<file path="config.mk">
export PLATFORM = asap7
export DESIGN_NAME = multicycle_control
export DESIGN_NICKNAME = d
export VERILOG_FILES = /design/src/rtl/multicycle_control.sv
export SDC_FILE = /design/constraint.sdc
export NUM_CORES = 1
export LEC_CHECK = 0
export BUFFER_PORTS_ARGS = -buffer_cell BUFx2_ASAP7_75t_R
export CELL_PAD_IN_SITES_DETAIL_PLACEMENT = 0
export CELL_PAD_IN_SITES_GLOBAL_PLACEMENT = 1
export CORE_MARGIN = 0.5
export CORE_UTILIZATION = 28
export CORNER = TC
export CTS_CLUSTER_SIZE = 30
export DETAILED_ROUTE_END_ITERATION = 7
export HOLD_SLACK_MARGIN = 2.0
export PLACE_DENSITY = 0.83
export SYNTH_ARGS = -nofsm -noshare
export SYNTH_HDL_FRONTEND = slang
export SYNTH_SLANG_ARGS = --single-unit
</file>
<file path="constraint.sdc">
# times in ps, capacitances in fF
create_clock -name clk -period 300 [get_ports clk]
set_input_delay 60 -clock clk [delete_from_list [all_inputs] [get_ports clk]]
set_output_delay 60 -clock clk [all_outputs]
set_load 1 [all_outputs]
</file>
<file path="src/rtl/multicycle_control.sv">
`default_nettype none
// ============================================================================
// Module   : multicycle_control
// Purpose  : Moore-style sequencer for the multi-cycle extended MIPS datapath
//            (base set plus ori, jsp, jmxor, bgezal, baln, balrv). One shared
//            memory and one shared ALU are time-multiplexed across the states.
// Revision : 1.0 - initial release
// ----------------------------------------------------------------------------
// Parameters
//   SP_REG    : register index the datapath forces onto rs for jsp (29)
//   LINK_REG  : link register selected by regdest=10 (31)
// Ports
//   clk          in   1   clock, rising edge
//   reset        in   1   asynchronous, active-high
//   instr        in  32   IR contents (opcode, rs, rt, rd, funct)
//   dataa        in  32   register A, only the sign bit is used
//   status       in   3   {Z,N,V} flags
//   pcwrite .. rssel_sp  out 1 each   write/read strobes
//   iord         out  2   memory address: 00 PC, 01 ALUOut, 10 A
//   regdest      out  2   write register: 00 rt, 01 rd, 10 LINK_REG
//   memtoreg     out  2   write data: 00 ALUOut, 01 MDR, 10 PC
//   alusrca      out  1   ALU A: 0 PC, 1 A
//   alusrcb      out  2   ALU B: 00 B, 01 4, 10 simm, 11 simm<<2
//   aluop        out  3   000 add, 001 sub, 010 funct, 011 or-zimm, 100 xor
//   pcsource     out  3   000 ALU, 001 ALUOut, 010 jump target, 011 MDR, 100 A
//   trap         out  1   illegal-opcode indication
//   state        out  5   current state, debug only
// Build option
//   MULTICYCLE_CONTROL_TRAP_EN : when defined, an illegal opcode parks the
//   sequencer in ILLEGAL with trap=1 until reset; otherwise ILLEGAL is a
//   one-cycle NOP and trap is constant 0.
// ============================================================================
module multicycle_control #(
  parameter int SP_REG   = 29,
  parameter int LINK_REG = 31
) (
  input  logic        clk,
  input  logic        reset,
  input  logic [31:0] instr,
  input  logic [31:0] dataa,
  input  logic [2:0]  status,
  output logic        pcwrite,
  output logic        pcwritecond,
  output logic        irwrite,
  output logic        regwrite,
  output logic        memread,
  output logic        memwrite,
  output logic        rssel_sp,
  output logic [1:0]  iord,
  output logic [1:0]  regdest,
  output logic [1:0]  memtoreg,
  output logic        alusrca,
  output logic [1:0]  alusrcb,
  output logic [2:0]  aluop,
  output logic [2:0]  pcsource,
  output logic        trap,
  output logic [4:0]  state
);

  typedef enum logic [4:0] {
    S_RST     = 5'd0,
    S_FETCH   = 5'd1,
    S_DECODE  = 5'd2,
    S_MADDR   = 5'd3,
    S_MRD     = 5'd4,
    S_MWB     = 5'd5,
    S_MWR     = 5'd6,
    S_REXEC   = 5'd7,
    S_RWB     = 5'd8,
    S_OEXEC   = 5'd9,
    S_OWB     = 5'd10,
    S_BEQ     = 5'd11,
    S_XADDR   = 5'd12,
    S_JMEM    = 5'd13,
    S_JJUMP   = 5'd14,
    S_BGEZ    = 5'd15,
    S_BALN    = 5'd16,
    S_BALRV   = 5'd17,
    S_ILLEGAL = 5'd18
  } state_t;

  localparam logic [5:0] C_OP_RTYPE = 6'd0;
  localparam logic [5:0] C_OP_BEQ   = 6'd4;
  localparam logic [5:0] C_OP_ORI   = 6'd13;
  localparam logic [5:0] C_OP_JSP   = 6'd18;
  localparam logic [5:0] C_OP_BALN  = 6'd27;
  localparam logic [5:0] C_OP_LW    = 6'd35;
  localparam logic [5:0] C_OP_SW    = 6'd43;
  localparam logic [5:0] C_FN_BALRV = 6'd22;
  localparam logic [5:0] C_FN_JMXOR = 6'd34;

  localparam logic [2:0] C_ALU_ADD = 3'b000;
  localparam logic [2:0] C_ALU_SUB = 3'b001;
  localparam logic [2:0] C_ALU_FN  = 3'b010;
  localparam logic [2:0] C_ALU_ORI = 3'b011;
  localparam logic [2:0] C_ALU_XOR = 3'b100;

  state_t state_q, state_d;

  logic [5:0] w_op;
  logic [4:0] w_rt;
  logic [4:0] w_rd;
  logic [5:0] w_fn;

  assign w_op = instr[31:26];
  assign w_rt = instr[20:16];
  assign w_rd = instr[15:11];
  assign w_fn = instr[5:0];

  // Register indices live in the datapath muxes; they are carried here only
  // so the configuration is visible alongside the control encoding.
  logic [30:0] w_unused_bits;
  assign w_unused_bits = {5'(SP_REG), 5'(LINK_REG), instr[25:21], instr[10:6],
                          dataa[30:20], status[2]};

  always_ff @(posedge clk or posedge reset) begin
    if (reset) state_q <= S_RST;
    else       state_q <= state_d;
  end

  assign state = state_q;

  always_comb begin
    state_d     = state_q;
    pcwrite     = 1'b0;
    pcwritecond = 1'b0;
    irwrite     = 1'b0;
    regwrite    = 1'b0;
    memread     = 1'b0;
    memwrite    = 1'b0;
    rssel_sp    = 1'b0;
    iord        = 2'b00;
    regdest     = 2'b00;
    memtoreg    = 2'b00;
    alusrca     = 1'b0;
    alusrcb     = 2'b00;
    aluop       = C_ALU_ADD;
    pcsource    = 3'b000;
    trap        = 1'b0;

    case (state_q)
      S_RST: state_d = S_FETCH;

      S_FETCH: begin
        memread = 1'b1;
        irwrite = 1'b1;
        alusrcb = 2'b01;
        pcwrite = 1'b1;
        state_d = S_DECODE;
      end

      S_DECODE: begin
        // Branch target is computed speculatively into ALUOut.
        alusrcb  = 2'b11;
        rssel_sp = (w_op == C_OP_JSP);
        case (w_op)
          C_OP_RTYPE: begin
            if (w_fn == C_FN_BALRV)                     state_d = S_BALRV;
            else if (w_fn == C_FN_JMXOR && w_rd == 5'd0) state_d = S_XADDR;
            else                                         state_d = S_REXEC;
          end
          // lw with rt=0 would be a useless load; that encoding is bgezal.
          C_OP_LW:   state_d = (w_rt != 5'd0) ? S_MADDR : S_BGEZ;
          C_OP_SW:   state_d = S_MADDR;
          C_OP_BEQ:  state_d = S_BEQ;
          C_OP_ORI:  state_d = S_OEXEC;
          C_OP_JSP:  state_d = S_JMEM;
          C_OP_BALN: state_d = S_BALN;
          default:   state_d = S_ILLEGAL;
        endcase
      end

      S_MADDR: begin
        alusrca = 1'b1;
        alusrcb = 2'b10;
        state_d = (w_op == C_OP_LW) ? S_MRD : S_MWR;
      end

      S_MRD: begin
        memread = 1'b1;
        iord    = 2'b01;
        state_d = S_MWB;
      end

      S_MWB: begin
        regwrite = 1'b1;
        memtoreg = 2'b01;
        state_d  = S_FETCH;
      end

      S_MWR: begin
        memwrite = 1'b1;
        iord     = 2'b01;
        state_d  = S_FETCH;
      end

      S_REXEC: begin
        alusrca = 1'b1;
        aluop   = C_ALU_FN;
        state_d = S_RWB;
      end

      S_RWB: begin
        regwrite = 1'b1;
        regdest  = 2'b01;
        state_d  = S_FETCH;
      end

      S_OEXEC: begin
        alusrca = 1'b1;
        alusrcb = 2'b10;
        aluop   = C_ALU_ORI;
        state_d = S_OWB;
      end

      S_OWB: begin
        regwrite = 1'b1;
        state_d  = S_FETCH;
      end

      S_BEQ: begin
        alusrca     = 1'b1;
        aluop       = C_ALU_SUB;
        pcwritecond = 1'b1;
        pcsource    = 3'b001;
        state_d     = S_FETCH;
      end

      S_XADDR: begin
        alusrca = 1'b1;
        aluop   = C_ALU_XOR;
        state_d = S_JMEM;
      end

      S_JMEM: begin
        // jsp reads through A (rs forced to SP); jmxor through ALUOut.
        memread = 1'b1;
        iord    = (w_op == C_OP_JSP) ? 2'b10 : 2'b01;
        state_d = S_JJUMP;
      end

      S_JJUMP: begin
        pcwrite  = 1'b1;
        pcsource = 3'b011;
        // PC still holds PC+4 here, so memtoreg=10 writes the return address.
        if (w_op == C_OP_RTYPE) begin
          regwrite = 1'b1;
          regdest  = 2'b10;
          memtoreg = 2'b10;
        end
        state_d = S_FETCH;
      end

      S_BGEZ: begin
        if (!dataa[31]) begin
          pcwrite  = 1'b1;
          pcsource = 3'b001;
          regwrite = 1'b1;
          regdest  = 2'b10;
          memtoreg = 2'b10;
        end
        state_d = S_FETCH;
      end

      S_BALN: begin
        if (status[1]) begin
          pcwrite  = 1'b1;
          pcsource = 3'b010;
          regwrite = 1'b1;
          regdest  = 2'b10;
          memtoreg = 2'b10;
        end
        state_d = S_FETCH;
      end

      S_BALRV: begin
        if (status[0]) begin
          pcwrite  = 1'b1;
          pcsource = 3'b100;
          regwrite = 1'b1;
          regdest  = 2'b01;
          memtoreg = 2'b10;
        end
        state_d = S_FETCH;
      end

      S_ILLEGAL: begin
`ifdef MULTICYCLE_CONTROL_TRAP_EN
        trap    = 1'b1;
        state_d = S_ILLEGAL;
`else
        state_d = S_FETCH;
`endif
      end

      default: state_d = S_RST;
    endcase
  end

endmodule
`default_nettype wire

</file>
==> metrics.txt <==
status finished with violations; failing checks setup timing; post-route insts no fill 285; vias in the first global route 1628; flops & latches, synth 5; Syn Std Cell Area 15.3 µm²; r2r startpoint state[3]; worst path required time 240 ps; synth unique cells 38; max-slew violation count 0; share of the synthesized area in the top cell type 12.4%; VDD IR max 3030 µV; fin crit share 108%; drt drc 0; Clk network pwr share 5.1%; mean post-synth cell area 0.105 µm²; initial drt markers 46; endpoints failing hold 0; Placed Cells 259; largest net degree at the start of global routing 11; Sink Count 5; Area Overhead vs Synth 57.2%; CP Max Fanout 9; max cap viols 0; GRT overflow 0; CTS tree built; global-route wire length before repair 646 µm; PD cells 16900 mW/mm²; post-route setup TNS -134 ps; cell taking the most area after synthesis DFFASRHQNx1; Synth Warn # 1; drt pass-1 iters 2; Hold WS 30.5 ps; switch share 40.8%; Largest register FFs 5; post-route cell area 24.0 µm²; Max Fclk 3100 MHz; normalized max-slew margin 81.8%; vias post-DR 1722; Worst Setup End Kind output pin; nets@finish 301; share of layout cells above drive strength 1 55.0%; final WL 407 µm; CP startpoint kind flop; crit path cell chain BUFx3 -> OR3x1 -> OAI21x1 -> OR3x2 -> AO21x1 -> BUFx2; Clock Path Buffers 2; Core Region 53.5 µm²; Synth async-reset ratio 100%; Final Util 44.9%; Switching Power 0.000166 W; r2r endpoint state[0]; Int Pwr 0.000240 W; setup ws final -23.1 ps; via/cell ratio 6.04; die area 70.4 µm²; WP buf/inv 2; Rows 27; Synth area leaders DFFASRHQNx1 12%, AND3x1 6.9%, AO21x1 5.7%; Clock transition at path regs 11 ps; DIE HEIGHT 8.39 µm; GRT Overall Usage 7.13%; area post-placement 21.2 µm²; Initial Util 28.6%; reg2reg setup slack 50 ps; Hold Crit Class in -> async; Post-Route Skew 1.39 ps; Clock Latency Late Sink 35 ps; crit-path leading delay family flip-flops; GPL Wtd Cong 0.498; antenna diode count 0; Flop pwr share 9.7%; Post-DRT Antenna Nets 0; Critical Path AT 263 ps; CP max stage cell DFFASRHQNx1; Cells after Synth 145; min Tclk post-route 323 ps; WS Path Type reg -> out; Seq/Total Area, Yosys 12.4%; H-tree Lvls 1; RSZ-0062 raised after global routing true; Final setup viols 12; Synth Flop Type DFFASRHQNx1; leakage power 23.8 nW; I/O pins 97; DP HPWL 290 µm; pin slew with the least headroom to its limit 58.1 ps; Logic pwr share 85.1%; Die X 8.39 µm; CTS Buf Count 3; fillers 294; input/output buffers 53; CP max stage delay 77 ps; detailed-route wire length per cell 1.43 µm; reg2reg path depth 7; Clock Root Buffer BUFx2
## kinds of logic after synthesis
logic type,after synthesis,share of synthesized area [%]
compound gates,31,22.9
xor+xnor,1,1.05
fa+ha+maj,1,0.858
buf+inv,30,14.1
flops,5,12.4
other cells,2,0.572
simple gates,75,48.1
## what timing repair did
action	CTS	global route
endpoints found under the hold margin	0	0
pin swaps	11	4
setup endpoints to repair	12	16
setup buffers	18	4
resized for setup	17	6
hold buffers	0	0
gates cloned	1	0
## cells in the final DEF (no fill, tap or decap)
| cell | count |
|---|---|
| INVx3 | 1 |
| AO22x1 | 4 |
| XOR2x2 | 1 |
| TIEHIx1 | 5 |
| OAI22x1 | 1 |
| AOI22x1 | 1 |
| BUFx3 | 39 |
| TIELOx1 | 1 |
| AO221x1 | 2 |
| AND5x1 | 2 |
| NAND2x1 | 9 |
| INVx2 | 3 |
| BUFx6f | 8 |
| AND5x2 | 1 |
| AND2x4 | 2 |
| OR2x2 | 3 |
| AO222x2 | 1 |
| OR4x1 | 8 |
| OAI21x1 | 4 |
| OA21x2 | 4 |
| AO21x1 | 10 |
| MAJx2 | 1 |
| NAND2x2 | 1 |
| AND2x2 | 6 |
| NOR2x2 | 1 |
| INVx1 | 11 |
| AND3x1 | 12 |
| NAND3x1 | 2 |
| AO32x1 | 1 |
| OA211x2 | 3 |
| BUFx2 | 48 |
| BUFx4f | 2 |
| DFFASRHQNx1 | 5 |
| OR3x1 | 10 |
| OR5x1 | 1 |
| AND4x1 | 6 |
| OR3x2 | 1 |
| NOR2x1 | 9 |
| OR4x2 | 1 |
## worst register-to-register path, delay by kind of cell (launching register included)
family                 cells  stage delay, ps
buffers and inverters      3              69
AO/OA/AOI/OAI              4              98
flip-flops                 1              77
## cells in the mapped netlist, types with 2 or more instances
cell type,number
AND3x1,12
INVx1,12
AO21x1,10
NOR2x1,10
OR3x1,10
BUFx2,9
NAND2x1,9
OR4x1,8
AND2x2,7
AND4x1,6
DFFASRHQNx1,5
AO22x1,4
BUFx6f,4
OA21x2,4
OAI21x1,4
OA211x2,3
OR2x2,3
AND5x1,2
AO221x1,2
INVx2,2
NAND3x1,2
## metal layers
| metal | global-route usage [%] | wire [µm] | vias up |
|---|---|---|---|
| M7 | 0 | 0 | - |
| M6 | 0 | 0 | 0 |
| M5 | 3.40 | 24 | 0 |
| M4 | 1.08 | 38 | 36 |
| M3 | 15.2 | 201 | 125 |
| M2 | 14.8 | 142 | 876 |
| M1 | - | - | 685 |
## power by group through the flow
stage / clock, W / combinational (W) / sequential [W]
floorplan: 0 / 0.000186 / 0.0000405
global placement: 0 / 0.000267 / 0.0000391
detailed placement: 0 / 0.000268 / 0.0000390
CTS: 0.0000212 / 0.000334 / 0.0000394
global route: 0.0000223 / 0.000357 / 0.0000404
finish: 0.0000208 / 0.000345 / 0.0000395
## cell type report
type                       count  area, µm²  share of cell area (%)
timing repair buffer          93       8.02                    33.4
clock buffer                   4      0.292                    1.21
sequential                     5       1.90                    7.88
tie                            6      0.262                    1.09
tap                           54       1.57                    6.55
multi-input combinational    108       11.3                    46.9
inverter                      15      0.729                    3.03
## metrics by stage
stage	setup WS, ps	power, W
2_1_floorplan	24.7	0.000227
5_1_grt	-31.2	0.000420
4_1_cts	-20.8	0.000394
6_report	-23.1	0.000406
3_3_place_gp	3.76	0.000306
3_5_place_dp	3.97	0.000307
## how the worst max path moves through the flow
stage / startpoint / end / depth (start not counted)
global route: state[3] / regwrite / 6
CTS: state[3] / regwrite / 6
global placement: instr[27] / regwrite / 7
floorplan: state[0] / regwrite / 5
finish: state[3] / regwrite / 6
detailed placement: instr[27] / regwrite / 7
No activity file was read; power rests on OpenSTA's default activity.
